`src/rtl/pc_fetch_gen.sv`:
```
// Fetch-stage PC generator: sequential +2/+4 stepping, trap/branch redirect, stall and boot/halt gating.
// Optional macro PC_MISALIGN_CHECK_EN adds the registered MisalignE flag for misaligned branch targets.
module pc_fetch_gen #(
  parameter int              XLEN         = 64,
  parameter logic [XLEN-1:0] RESET_VECTOR = {XLEN{1'b0}},
  parameter int              BOOT_DELAY   = 4,
  parameter int              C_EXT        = 1
) (
  input  logic            clk,
  input  logic            rst_n,
  input  logic            StallF,
  input  logic            FetchReadyF,
  input  logic            InstrCompF,
  input  logic            RedirectE,
  input  logic [XLEN-1:0] PCTargetE,
  input  logic            TrapValid,
  input  logic [XLEN-1:0] TrapVector,
  input  logic            HaltReq,
  input  logic            ResumeReq,
  output logic [XLEN-1:0] PCF,
  output logic [XLEN-1:0] PCNextSeqF,
  output logic            FetchValidF,
  output logic            FlushD,
  output logic            Halted
`ifdef PC_MISALIGN_CHECK_EN
  ,
  output logic            MisalignE
`endif
);

  typedef enum logic [1:0] {
    BOOT   = 2'd0,
    RUN    = 2'd1,
    HALTED = 2'd2
  } state_t;

  // Without compressed instructions targets must be word aligned, otherwise halfword aligned.
  localparam logic [XLEN-1:0] ALIGN_MASK = (C_EXT != 0) ?
                                           {{(XLEN-1){1'b1}}, 1'b0} :
                                           {{(XLEN-2){1'b1}}, 2'b00};

  state_t          state;
  state_t          state_next;
  logic [31:0]     boot_cnt;
  logic [31:0]     boot_cnt_next;
  logic [XLEN-1:0] pc_next;
  logic [XLEN-1:0] step;
  logic            flush_next;
  logic            trap_take;
  logic            jump_take;

  assign step        = ((C_EXT != 0) && InstrCompF) ? XLEN'(2) : XLEN'(4);
  assign PCNextSeqF  = PCF + step;
  assign FetchValidF = (state == RUN) && !StallF;
  assign Halted      = (state == HALTED);

  // Redirects are honoured in RUN and HALTED; a trap always beats a branch.
  assign trap_take = (state != BOOT) && TrapValid;
  assign jump_take = (state != BOOT) && !TrapValid && RedirectE;

  always_ff @(posedge clk) begin
    if (!rst_n) begin
      state    <= BOOT;
      boot_cnt <= 32'd0;
      PCF      <= RESET_VECTOR;
      FlushD   <= 1'b0;
    end else begin
      state    <= state_next;
      boot_cnt <= boot_cnt_next;
      PCF      <= pc_next;
      FlushD   <= flush_next;
    end
  end

  always_comb begin
    state_next    = state;
    boot_cnt_next = boot_cnt;
    pc_next       = PCF;
    flush_next    = 1'b0;

    // A stall drops FetchValidF, so the hold case falls out of the final else.
    if (trap_take) begin
      pc_next    = TrapVector & ALIGN_MASK;
      flush_next = 1'b1;
    end else if (jump_take) begin
      pc_next    = PCTargetE & ALIGN_MASK;
      flush_next = 1'b1;
    end else if (FetchValidF && FetchReadyF) begin
      pc_next = PCNextSeqF;
    end

    case (state)
      BOOT: begin
        boot_cnt_next = boot_cnt + 32'd1;
        if (boot_cnt == 32'(BOOT_DELAY)) begin
          state_next = RUN;
        end
      end
      RUN: begin
        if (HaltReq) begin
          state_next = HALTED;
        end
      end
      HALTED: begin
        if (ResumeReq) begin
          state_next = RUN;
        end
      end
      default: begin
        state_next = BOOT;
      end
    endcase
  end

`ifdef PC_MISALIGN_CHECK_EN
  logic misalign_next;

  assign misalign_next = jump_take &&
                         (PCTargetE[0] || ((C_EXT == 0) && PCTargetE[1]));

  always_ff @(posedge clk) begin
    if (!rst_n) begin
      MisalignE <= 1'b0;
    end else begin
      MisalignE <= misalign_next;
    end
  end
`endif

endmodule

```
`config.mk`:
```
export PLATFORM = ihp-sg13g2
export DESIGN_NAME = pc_fetch_gen
export DESIGN_NICKNAME = d
export VERILOG_FILES = /design/src/rtl/pc_fetch_gen.sv
export SDC_FILE = /design/constraint.sdc
export NUM_CORES = 1
export LEC_CHECK = 0
export ABC_CLOCK_PERIOD_IN_PS = 2400
export BUFFER_PORTS_ARGS = -buffer_cell sg13g2_buf_2
export CORE_MARGIN = 25
export CORE_UTILIZATION = 49
export DETAILED_ROUTE_END_ITERATION = 6
export PLACE_DENSITY_LB_ADDON = 0.3
export SLEW_MARGIN = 20
export SYNTH_ARGS = -nofsm -noshare
export SYNTH_HDL_FRONTEND = slang
export SYNTH_SLANG_ARGS = --single-unit
```
`constraint.sdc`:
```
create_clock -name clk -period 2.4 [get_ports clk]
set_input_delay 0.72 -clock clk [delete_from_list [all_inputs] [get_ports clk]]
set_output_delay 0.72 -clock clk [all_outputs]
set_load 0.03 [all_outputs]
```
# --- Word-level counts from Yosys, hierarchy flattened ---
# Cells that the tools add are included.
classes:
  n_reduce_logical: 12
  n_bitwise: 1
  n_mul: 0
  muxes: 10
  shift: 0
  n_addsub: 2
  n_div: 0
  magnitude_cmp: 0
  eq_ne: 6
op_table:
  columns: ["operator", "count"]
  rows:
  - ["$mux 64", 3]
  - ["$add 64x3->64", 1]
  - ["$add 32x1->32 const B", 1]
  - ["$eq 32x3->1 const B", 1]
  - ["$mux 2", 3]
  - ["$ne 2x2->1 const B", 3]
  - ["$pmux 2 s3", 1]
  - ["$logic_and 1x1->1", 5]
  - ["$mux 3", 1]
  - ["$reduce_and 3->1", 1]
  - ["$reduce_bool 3->1", 1]
  - ["$reduce_or 3->1", 1]
  - ["$eq 2x1->1 const B", 1]
  - ["$eq 2x2->1 const B", 1]
  - ["$logic_not 1->1", 2]
  - ["$logic_not 2->1", 1]
  - ["$mux 1", 2]
  - ["$reduce_bool 2->1", 1]
  - ["$not 1->1", 1]
totals:
  latch_bits: 0
  memories: 0
  output_inout_bits: 131
  reg_bits: 99
  rom_bits: 0
  ram_bits: 0
  word_cells: 36
  input_bits: 137

# --- Depth between registers and ports, before layout ---
# Gate-level depths: netlist of run 1.
depth:
  word_depth: 6
  depth_mapped: 10
  mapped_depth_nobuf: 6

# --- Least setup slack after synthesis of run 1 ---
# No wires, ideal clock.
synth_timing:
  path_type: "input to output"
  startpoint: "input port InstrCompF"
  endpoint: "output port PCNextSeqF[61]"
  stages: 6
  required_ns: 1.680
  path_buffers: 1
  arrival_time_ns: 1.774
  slack_ns: -0.094
  path_cell_list: "nor2b_1 -> nor4_2 -> nand4_1 -> buf_4 -> nor4_1 -> xnor2_1"
synth_via:
  elab_chain_len: 2
synth_lines:
  columns: ["item", "line_no", "rtl"]
  rows:
  - ["from (decl)", "13", "input logic InstrCompF,"]
  - ["$mux 3", "52", "assign step = ((C_EXT != 0) && InstrCompF) ? XLEN'(2) : XLEN'(4);"]
  - ["$add 64x3->64", "53", "assign PCNextSeqF = PCF + step;"]
  - ["to (decl)", "21", "output logic [XLEN-1:0] PCNextSeqF,"]
# Every way passes these cells.

# --- Worst setup path in the final report of run 1 ---
layout_timing:
  startpoint: "input port InstrCompF"
  endpoint: "output port PCNextSeqF[31]"
# The elaborated chain is that of the path after synthesis.

==> results of run 1 <==
## area by class of cell
cell class | instances | area, um2
sequential | 98 | 4815
fill | 1369 | 7922
timing repair buffer | 584 | 5322
clock inverter | 14 | 76.20
clock buffer | 17 | 749.3
inverter | 56 | 312.1
multi-input combinational | 767 | 8339
tie | 100 | 725.8
## power by group through the flow
| stage | registers [mW] | clock network, mW | logic [mW] |
|---|---|---|---|
| 2_1_floorplan | 2.42 | 0 | 0.366 |
| 3_3_place_gp | 2.38 | 0 | 0.677 |
| 3_5_place_dp | 2.38 | 0 | 0.686 |
| 4_1_cts | 2.36 | 1.57 | 0.719 |
| 5_1_grt | 2.37 | 1.63 | 0.793 |
| 6_report | 2.37 | 1.56 | 0.739 |
## logic make-up (layout without fill, tap and decap cells)
kind of cell | after synthesis | after routing | share of synthesized area (%)
compound gates | 218 | 218 | 15.56
xor+xnor | 94 | 94 | 9.556
buf+inv | 160 | 671 | 9.683
flops | 98 | 98 | 33.62
mux | 16 | 16 | 2.033
other cells | 2 | 100 | 0.1017
simple gates | 439 | 439 | 29.44
## registers in the layout (all words and copies together), names as in the netlist
signal,flops
FlushD,1
PCF,63
state,2
boot_cnt,32
## worst min-delay path: cells and delay by family, from the launching register on
| family | cells | cell delay [ns] |
|---|---|---|
| XOR/XNOR | 1 | 0.08 |
| flip-flops | 1 | 0.18 |
| AND/OR/NAND/NOR | 1 | 0.03 |
## synthesized netlist by cell type (26+ instances only)
| master | instances | area share, % |
|---|---|---|
| a21oi_1 | 57 | 3.6 |
| a221oi_1 | 26 | 2.6 |
| a22oi_1 | 29 | 2.2 |
| buf_1 | 62 | 3.2 |
| dfrbpq_1 | 98 | 34 |
| inv_1 | 56 | 2.1 |
| nand2_1 | 71 | 3.6 |
| nand3_1 | 47 | 3.0 |
| nand4_1 | 36 | 2.7 |
| nor2_1 | 94 | 4.8 |
| nor4_1 | 35 | 2.7 |
| o21ai_1 | 92 | 5.8 |
| xnor2_1 | 79 | 8.0 |
## per-layer routing
layer | up-vias | part of all wire [%] | global-route usage [%] | wire length [um]
Metal1 | 4792 | - | - | -
Metal2 | 4537 | 49 | 31.78 | 23620
Metal3 | 558 | 43 | 19.46 | 20940
Metal4 | 15 | 8.2 | 1.153 | 3973
Metal5 | - | 0.32 | 0.07186 | 156
## repair_timing
| action | CTS | global route |
|---|---|---|
| gates resized for setup | 64 | 57 |
| endpoints found under the setup margin | 46 | 63 |
| pin swaps | 45 | 44 |
| setup buffers | 111 | 55 |
## through the flow
step	util [%]	total power [mW]
after floorplan	-	2.786
after detailed placement	63.07	3.071
after CTS	69.99	4.654
final	71.97	4.664
after global routing	71.97	4.799
after global placement	63.07	3.059
## path summary, 6_finish.rpt
path	slack (ns)	depth (start not counted)	endpoint
worst max-delay path	-0.21	11	PCNextSeqF[31]
worst min-delay path	0.32	2	boot_cnt[31]$_SDFFE_PN0P_
worst max register to register	-0.12	25	PCF[52]$_SDFFE_PN0P_
worst min register to register	0.32	2	boot_cnt[31]$_SDFFE_PN0P_
==> results by group, run 1 <==
Status
  – Status: complete, but fails checks
  – Failing checks: fanout limit, setup timing

Power
  – P_leak: 625.4 nW
  – Switching share of total power: 22.52%
  – Sw Pwr: 1.050 mW
  – VDD IR max: 4.883 mV
  – Clk pwr share: 33.4%
  – Internal power: 3.614 mW
  – Seq pwr share: 50.8%
  – Power Density: 229.3 nW/um2
  – Logic pwr share: 15.8%

Worst hold path
  – Hold Path Class: reg -> reg
  – Hold Startpoint: boot_cnt[31]$_SDFFE_PN0P_

Placed design
  – DP Cell Count: 1,470
  – DP Wirelength: 37,140 um
  – DP Area: 17,820 um2
  – Placer congestion estimate: 0.5982
  – Setup WS pre-CTS: -0.2456 ns
  – Port-buffer cells: 263

Timing
  – Setup_tns: -5.839 ns
  – Final Hold Fails: 0
  – Fmax: 0.3835 GHz
  – RSZ-0062 raised after global routing: true
  – Hold slack: 0.3236 ns
  – Fin crit share: 108.7%
  – Fin. max-slew vios: 0
  – Max-fanout violation count: 1
  – Final Worst Setup Slack: -0.2077 ns
  – Clock period minus final worst setup slack: 2.608 ns
  – Final setup vio count: 50
  – Max_slew headroom: 83.09%
  – Clk_skew: 0.004672 ns
  – Slew @ Worst Pin: 0.4240 ns

Logic synthesis
  – Syn. warnings: 1
  – Synth cell types: 36
  – Sequential element share of the synthesized area: 33.62%
  – Cells after Synth: 1,027
  – Flops & latches, synth: 98
  – Most used DFF post-synth: dfrbpq_1
  – Synthesized area per cell: 13.90 um2
  – Post-synth design cell area: 14,280 um2

Floorplanning
  – Top Ports: 268
  – Starting Density: 50.53%
  – Tapcell Cnt: 0
  – Die ar.: 48,710 um2
  – Cell Rows: 44
  – Die H: 220.7 um
  – CORE AREA: 28,260 um2
  – Die W: 220.7 um

Cells and area
  – Post-route insts no fill: 1,636
  – Ant. Diodes: 0
  – Share of post-route cells with drive strength above 1: 25.67%
  – Commonest non-fill, non-tap cell in the layout: buf_2
  – Fin area: 20,340 um2
  – Post-layout nets: 1,761
  – Commonest non-fill, non-tap cells in the layout: 277 x buf_2, 261 x buf_1, 98 x tiehi
  – Area Growth Syn to Fin: 42.44%

Clocking
  – TritonCTS Buffers: 17
  – Cts hold-fix bufs: 0
  – TritonCTS clock tree: built
  – Clk buf depth: 2
  – Clock-pin slew on the worst setup and hold paths: 0.03 ns
  – Worst-skew pair later-pin latency: 0.30 ns
  – CTS Root Cell: buf_8
  – Number of H-tree levels: 4
  – Count of clock tree sinks: 98

Setup path
  – Slowest CP cell: and4_1
  – CP max stage delay: 0.20 ns
  – Worst r2r src: PCF[19]$_SDFFE_PN0P_
  – CP Class: in -> out
  – Crit Path Max Fanout: 3
  – CP top delay family: buffers and inverters
  – Crit path cell chain: buf_16 > buf_8 > nand2b_2 > buf_1 > nand3_1 > buf_4 > nor4_2 > buf_1 > and4_1 > xnor2_1 > buf_4
  – Critical path arrival: 1.89 ns
  – Critical path origin: InstrCompF
  – Worst endpoint required time: 1.68 ns
  – Worst path bufs/invs: 6
  – Worst Setup Start Kind: input port
  – Worst setup EP type: primary output

Global routing
  – Vias in the first global route: 9,404
  – Pin count of the biggest net entering global routing: 17
  – First-pass GRT wire length: 69,840 um
  – GRT Residual Overflow: 0
  – Initial antenna violation count: 0
  – GRT Total Usage: 12.75%

Routing
  – DRT iter0 DRCs: 762
  – Pre-antenna DRT Iters: 4
  – Vias per inst: 6.053
  – Routed WL: 48,680 um
  – Routed len/inst: 29.76 um
  – Via count: 9,902
  – # DRC: 0
  – Antenna-violating nets left: 0

Job
  – Max Cap Viol: 0
No activity file was read; power rests on OpenSTA's default activity.
==> inputs of run 2 (changes only) <==
- ABC_CLOCK_PERIOD_IN_PS: 2400 -> 3000
- CORE_UTILIZATION: 49 -> 55
- clock period: 2.4 -> 3 ns (I/O delays scaled with it)
==> run 2 against run 1 <==
Compared with the run above: the flow finishes with violations (fanout limit); die area fell by 8.5%; routed wire length is 9.4% lower; register-to-register slack better by 1.1 ns; final area decreased by 9.7%; first-iteration DRC count decreased by 1.4%; setup slack improved by 0.22 ns; critical path depth is 3 lower; sequential power decreased by 20%; utilization grew 0.23 points; sequential share of layout area increased by 2.5 points; combinational power shrank 28%.
==> results by group, run 2 (synthesis results as in run 1) <==
Setup path
  – Critical path arrival: 2.09 ns
  – Worst Setup Start Kind: input port
  – Crit path cell chain: buf_2 > nor2b_1 > nor4_2 > nand4_1 > buf_4 > nor4_1 > xnor2_1 > buf_2
  – Setup slack, reg-to-reg: 1.00 ns
  – Worst setup EP type: primary output
  – Worst path bufs/invs: 3
  – Crit Path Max Fanout: 8
  – CP max stage delay: 0.21 ns
  – Worst endpoint required time: 2.10 ns
  – CP top delay family: simple AND/OR/NAND/NOR gates
  – Slowest CP cell: nor4_1
  – Crit Reg-Reg Endpoint: PCF[61]$_SDFFE_PN0P_
  – R2R depth: 11
  – Critical path origin: InstrCompF
  – Crit-path most repeated cell: buf_2
  – Worst r2r src: state[0]$_SDFFE_PN0P_
  – CP Class: in -> out

Cells and area
  – Core Util, Final: 72.20%
  – Commonest non-fill, non-tap cell in the layout: buf_2
  – Max reg flops: 63
  – Post-route insts no fill: 1,461
  – Ant. Diodes: 0
  – Fin area: 18,380 um2
  – Largest regs: PCF x63, boot_cnt x32, state x2
  – Biggest register: PCF
  – Area Growth Syn to Fin: 28.69%
  – Share of post-route cells with drive strength above 1: 22.93%
  – Commonest non-fill, non-tap cells in the layout: 276 x buf_2, 124 x buf_1, 98 x dfrbpq_1, 98 x tiehi, 93 x nor2_1
  – # fillers: 1,239
  – Post-layout nets: 1,586

Power
  – Power Density: 200.0 nW/um2
  – P_leak: 548.6 nW
  – VDD IR max: 5.497 mV

Floorplanning
  – Top Ports: 268
  – Starting Density: 56.10%
  – CORE AREA: 25,450 um2
  – Tapcell Cnt: 0
  – Die H: 211.1 um
  – Cell Rows: 42
  – Die W: 211.1 um
  – Die ar.: 44,580 um2

Routing
  – # DRC: 0
  – Pre-antenna DRT Iters: 4
  – Routed len/inst: 30.18 um
  – Routed WL: 44,100 um
  – DRT iter0 DRCs: 751
  – Via count: 9,071
  – Antenna-violating nets left: 0
  – Vias per inst: 6.209

Placed design
  – Port-buffer cells: 263
  – Placer congestion estimate: 0.6125
  – Setup WS pre-CTS: -0.02561 ns
  – DP Area: 17,320 um2
  – DP Wirelength: 35,900 um
  – DP Cell Count: 1,415

Global routing
  – First-pass GRT wire length: 64,030 um
  – Vias in the first global route: 8,835
  – Initial antenna violation count: 0
  – GRT Residual Overflow: 0
  – GRT Total Usage: 12.67%
  – Pin count of the biggest net entering global routing: 17

Timing
  – Fin crit share: 99.54%
  – Clk_skew: 0.004474 ns
  – Final Hold Fails: 0
  – Fmax: 0.3349 GHz
  – Max-fanout violation count: 1
  – Clock period minus final worst setup slack: 2.986 ns
  – RSZ-0062 raised after global routing: true
  – Slew @ Worst Pin: 0.5190 ns
  – Final setup vio count: 0
  – Setup_tns: 0 ns
  – Max_slew headroom: 79.30%
  – Final Worst Setup Slack: 0.01381 ns
  – Fin. max-slew vios: 0

Clocking
  – Cts hold-fix bufs: 0
  – Worst-skew pair later-pin latency: 0.30 ns
  – Count of clock tree sinks: 98
  – Clk buf depth: 2
  – CTS Root Cell: buf_8
  – TritonCTS clock tree: built
  – TritonCTS Buffers: 17
  – Number of H-tree levels: 4
  – Clock-pin slew on the worst setup and hold paths: 0.03 ns

Worst hold path
  – Hold Startpoint: boot_cnt[31]$_SDFFE_PN0P_
  – WHS Path Cells: 2
  – WHS Endpoint: boot_cnt[31]$_SDFFE_PN0P_
  – Hold Path Class: reg -> reg

Status
  – Status: complete, but fails checks
  – Failing checks: fanout limit

Job
  – Max Cap Viol: 0
==> run 2: cell count changes in the layout (fill, tap and decap cells not counted), moves of 5 or more <==
| cell | delta |
|---|---|
| nand2_1 | +16 |
| nor4_2 | -5 |
| dfrbpq_1 | +8 |
| buf_8 | -15 |
| nand2_2 | -16 |
| buf_4 | -19 |
| nor4_1 | +5 |
| buf_1 | -137 |
| dfrbpq_2 | -8 |
==> run 2: per-stage QoR <==
step | power [mW] | hold slack [ns]
after floorplan | 2.228 | 0.2991
after global placement | 2.430 | 0.3122
after detailed placement | 2.441 | 0.3179
after CTS | 3.681 | 0.3261
after global routing | 3.785 | 0.3480
final | 3.676 | 0.3251
==> run 2: worst register-to-register path, stage by stage (launching register included) <==
cell and delay [ns]:
dfrbpq_1 0.27, buf_1 0.16, nor2_1 0.12, buf_1 0.18, nor2_1 0.21, buf_1 0.19
buf_1 0.20, buf_1 0.18, nand2_1 0.12, o21ai_1 0.07, a22oi_1 0.11, nand2_1 0.06
==> run 2: cell type report <==
type / instances / area [um2] / area share, %
multi-input cells: 767 / 8167 / 44.44
tie cells: 100 / 725.8 / 3.949
clock inverters: 14 / 76.20 / 0.4147
inverters: 56 / 304.8 / 1.659
flip-flops and latches: 98 / 4801 / 26.13
repair buffers: 409 / 3553 / 19.33
clock buffers: 17 / 749.3 / 4.078
==> run 2: timing repair <==
item,4_1_cts,5_1_grt
endpoints found under the hold margin,0,0
gates resized for setup,7,7
pin swaps,2,12
setup buffers,1,14
endpoints found under the setup margin,6,27
==> run 2: how the worst max path moves through the flow <==
stage,end,slack [ns],cells after the start
6_report,PCNextSeqF[59],0.01,8
5_1_grt,PCNextSeqF[43],-0.02,9
4_1_cts,PCNextSeqF[60],0.01,9
3_5_place_dp,PCNextSeqF[62],-0.03,9
3_3_place_gp,PCNextSeqF[62],0.006,9
2_1_floorplan,PCNextSeqF[61],0.15,6
==> run 2: layer usage <==
metal / track usage (%) / wire, um
Metal2: 30.09 / 20640
Metal3: 20.81 / 20250
Metal4: 0.8422 / 3128
Metal5: 0 / 80
==> run 2: power by group <==
group | switching, mW | internal [mW]
clock network | 0.426 | 0.813
registers | 0.0528 | 1.85
logic | 0.334 | 0.200
total | 0.813 | 2.86
==> inputs of run 3 (changes only) <==
- ABC_AREA: not set -> 1
==> run 3 against run 2 <==
Compared with the run above: worst hold slack got worse by 0.0020 ns; critical path type unchanged; clock skew rose by 0.0024 ns; sequential share of layout area about the same; largest cell class unchanged; global-route usage grew 3.2 points; combinational power increased to 7.5 times the previous value; final cell count rose by 2.9%; highest routed layer unchanged; the run ends with fanout limit, setup timing unresolved.
==> results by group, run 3 <==
Status
  – Status: complete, but fails checks
  – Failing checks: fanout limit, setup timing

Routing
  – DR top layer: Metal5
  – Antenna-violating nets left: 0
  – # DRC: 0
  – DR WL Metal3: 21,140 um
  – Via count: 10,212
  – Vias per inst: 6.794
  – Metal2 Wirelength: 22,840 um
  – Routed WL: 53,110 um
  – Pre-antenna DRT Iters: 5
  – DRT iter0 DRCs: 1,307
  – Routed len/inst: 35.34 um
  – Metal4 WL: 8888 um

Global routing
  – Initial antenna violation count: 1
  – GRT Residual Overflow: 0
  – GRT Total Usage: 15.92%
  – First-pass GRT wire length: 69,670 um
  – Vias in the first global route: 9,090
  – Pin count of the biggest net entering global routing: 17

Timing
  – RSZ-0062 raised after global routing: true
  – Final Worst Setup Slack: -1.086 ns
  – Final setup vio count: 78
  – Final Hold Fails: 0
  – Max-fanout violation count: 1
  – Clock period minus final worst setup slack: 4.086 ns
  – Clk_skew: 0.006874 ns
  – Fin. max-slew vios: 0
  – Fmax: 0.2448 GHz
  – Slew @ Worst Pin: 0.4261 ns
  – Fin crit share: 136.2%
  – Max_slew headroom: 83.01%
  – Hold slack: 0.3232 ns

Cells and area
  – Max reg flops: 63
  – Largest regs: PCF x63, boot_cnt x32, state x2
  – Post-layout nets: 1,628
  – # fillers: 666
  – Ant. Diodes: 0
  – Area Growth Syn to Fin: 53.57%
  – Biggest register: PCF
  – Core Util, Final: 87.13%
  – Commonest non-fill, non-tap cells in the layout: 270 x buf_2, 224 x buf_1, 118 x inv_1
  – Commonest non-fill, non-tap cell in the layout: buf_2
  – Share of post-route cells with drive strength above 1: 27.61%

Floorplanning
  – Die W: 197.5 um
  – Cell Rows: 38
  – Die H: 197.5 um
  – Die ar.: 39,010 um2
  – Top Ports: 268
  – Starting Density: 56.73%
  – Tapcell Cnt: 0
  – CORE AREA: 21,100 um2

Setup path
  – Worst r2r src: PCF[1]$_SDFFE_PN0P_
  – R2R depth: 35
  – Crit Reg-Reg Endpoint: PCF[61]$_SDFFE_PN0P_
  – Crit Path Max Fanout: 3
  – Worst setup EP type: primary output
  – Worst endpoint required time: 2.10 ns
  – Critical path arrival: 3.19 ns
  – Worst Setup Start Kind: input port
  – CP Class: in -> out
  – Setup slack, reg-to-reg: -0.64 ns

Clocking
  – TritonCTS Buffers: 17
  – Count of clock tree sinks: 98
  – Clk buf depth: 2
  – Worst-skew pair later-pin latency: 0.30 ns
  – Cts hold-fix bufs: 0
  – CTS Root Cell: buf_8
  – TritonCTS clock tree: built
  – Clock-pin slew on the worst setup and hold paths: 0.03 ns
  – Number of H-tree levels: 4

Job
  – Max Cap Viol: 0

Logic synthesis
  – Commonest cells post-synth: 113 x a21oi_1, 108 x inv_1, 107 x o21ai_1
  – Most used DFF post-synth: dfrbpq_1
  – Syn. warnings: 1
  – Sequential element share of the synthesized area: 40.11%
  – Most common cell in the netlist: a21oi_1
  – Synth cell types: 27
  – Yosys top cell by area: dfrbpq_1
  – Largest cells by area after synthesis: dfrbpq_1 40%, a21oi_1 8.6%, o21ai_1 8.1%
  – Flops & latches, synth: 98
  – Synth top area share: 40.11%
  – Synthesized area per cell: 13.46 um2
  – Cells after Synth: 889
  – Post-synth design cell area: 11,970 um2

Placed design
  – Placer congestion estimate: 0.6289
  – Port-buffer cells: 263
  – DP Wirelength: 31,340 um

Power
  – P_leak: 343.3 nW
  – Power Density: 431.8 nW/um2
  – VDD IR max: 6.749 mV

Worst hold path
  – WHS Path Cells: 2
  – Hold Startpoint: boot_cnt[1]$_SDFFE_PN0P_
  – WHS Endpoint: boot_cnt[1]$_SDFFE_PN0P_
  – Hold Path Class: reg -> reg
[run 3: cell types whose count changed after synthesis, moves of 22 or more]
cell and change:
inv_1 +52, nand3_1 -23, or2_1 -25, nand4_1 -23, nor2_1 -22, a22oi_1 -29, xnor2_1 -37, a21o_1 +31
a21oi_1 +56
[run 3: cell families (layout without fill, tap and decap cells)]
| group | Yosys count | after routing | share of synthesized area, % |
|---|---|---|---|
| AOI/OAI and AO/OA | 291 | 291 | 24.60 |
| and+or+nand+nor | 288 | 288 | 21.22 |
| buffers and inverters | 163 | 679 | 8.246 |
| DFF | 98 | 98 | 40.11 |
| xor gates and xnor gates | 47 | 47 | 5.700 |
| other | 2 | 100 | 0.1213 |
[run 3: critical path, stage by stage]
cell and delay (ns):
buf_16 0.06, nand2_2 0.05, nand4_1 0.22, nor2b_2 0.11, nand2_2 0.08, nor3_2 0.14
buf_1 0.11, nand3_1 0.11, buf_2 0.13, nor3_2 0.14, nand4_1 0.25, nor3_2 0.16
nand3_1 0.18, nor3_2 0.21, nand2_2 0.10, nand2_2 0.05, nand2_2 0.07, buf_8 0.10
[run 3: timing repair]
action                                  in CTS  in global routing
hold endpoints to repair                     0                  0
pin swaps                                   34                 51
gates cloned                                 0                  0
endpoints found under the setup margin      52                 74
setup buffers                              159                 78
resized for setup                           64                 77
[run 3: report_power, final]
part	internal (mW)	switching, mW
clock network	0.813	0.459
logic	1.44	2.55
registers	2.33	0.338
[run 3: worst max-delay path by stage]
stage,cells past startpoint,slack [ns],end,startpoint
after global routing,20,-1.15,PCNextSeqF[57],InstrCompF
after floorplan,12,-0.62,PCNextSeqF[60],InstrCompF
after global placement,16,-0.60,PCNextSeqF[54],InstrCompF
final,18,-1.09,PCNextSeqF[62],InstrCompF
after detailed placement,16,-0.67,PCNextSeqF[54],InstrCompF
after CTS,15,-0.69,PCNextSeqF[60],InstrCompF
[run 3: routing by layer]
metal | up-vias | global-route usage [%]
Metal1 | 4229 | -
Metal2 | 4773 | 39.43
Metal3 | 1169 | 22.80
Metal4 | 41 | 3.728
Metal5 | - | 0
[run 3: through the flow]
step	total power [mW]	instances	setup TNS (ns)	setup WS (ns)	instance area, um2
floorplan	4.572	987	-15.67	-0.6204	12820
CTS	7.438	1526	-26.23	-0.6897	18230
detailed placement	5.858	1349	-21.71	-0.6673	15960
global placement	5.794	1349	-19.15	-0.5992	15960
finish	7.938	1503	-44.87	-1.086	18380
global route	8.229	1503	-50.32	-1.149	18380
[run 3: layout make-up]
type,instances,area (um2),share of cell area [%]
flip-flops and latches,98,4801,26.12
tie cells,100,725.8,3.948
clock inverters,14,76.20,0.4146
multi-input cells,626,6416,34.90
clock buffers,17,749.3,4.077
inverters,108,595.1,3.238
repair buffers,540,5019,27.30
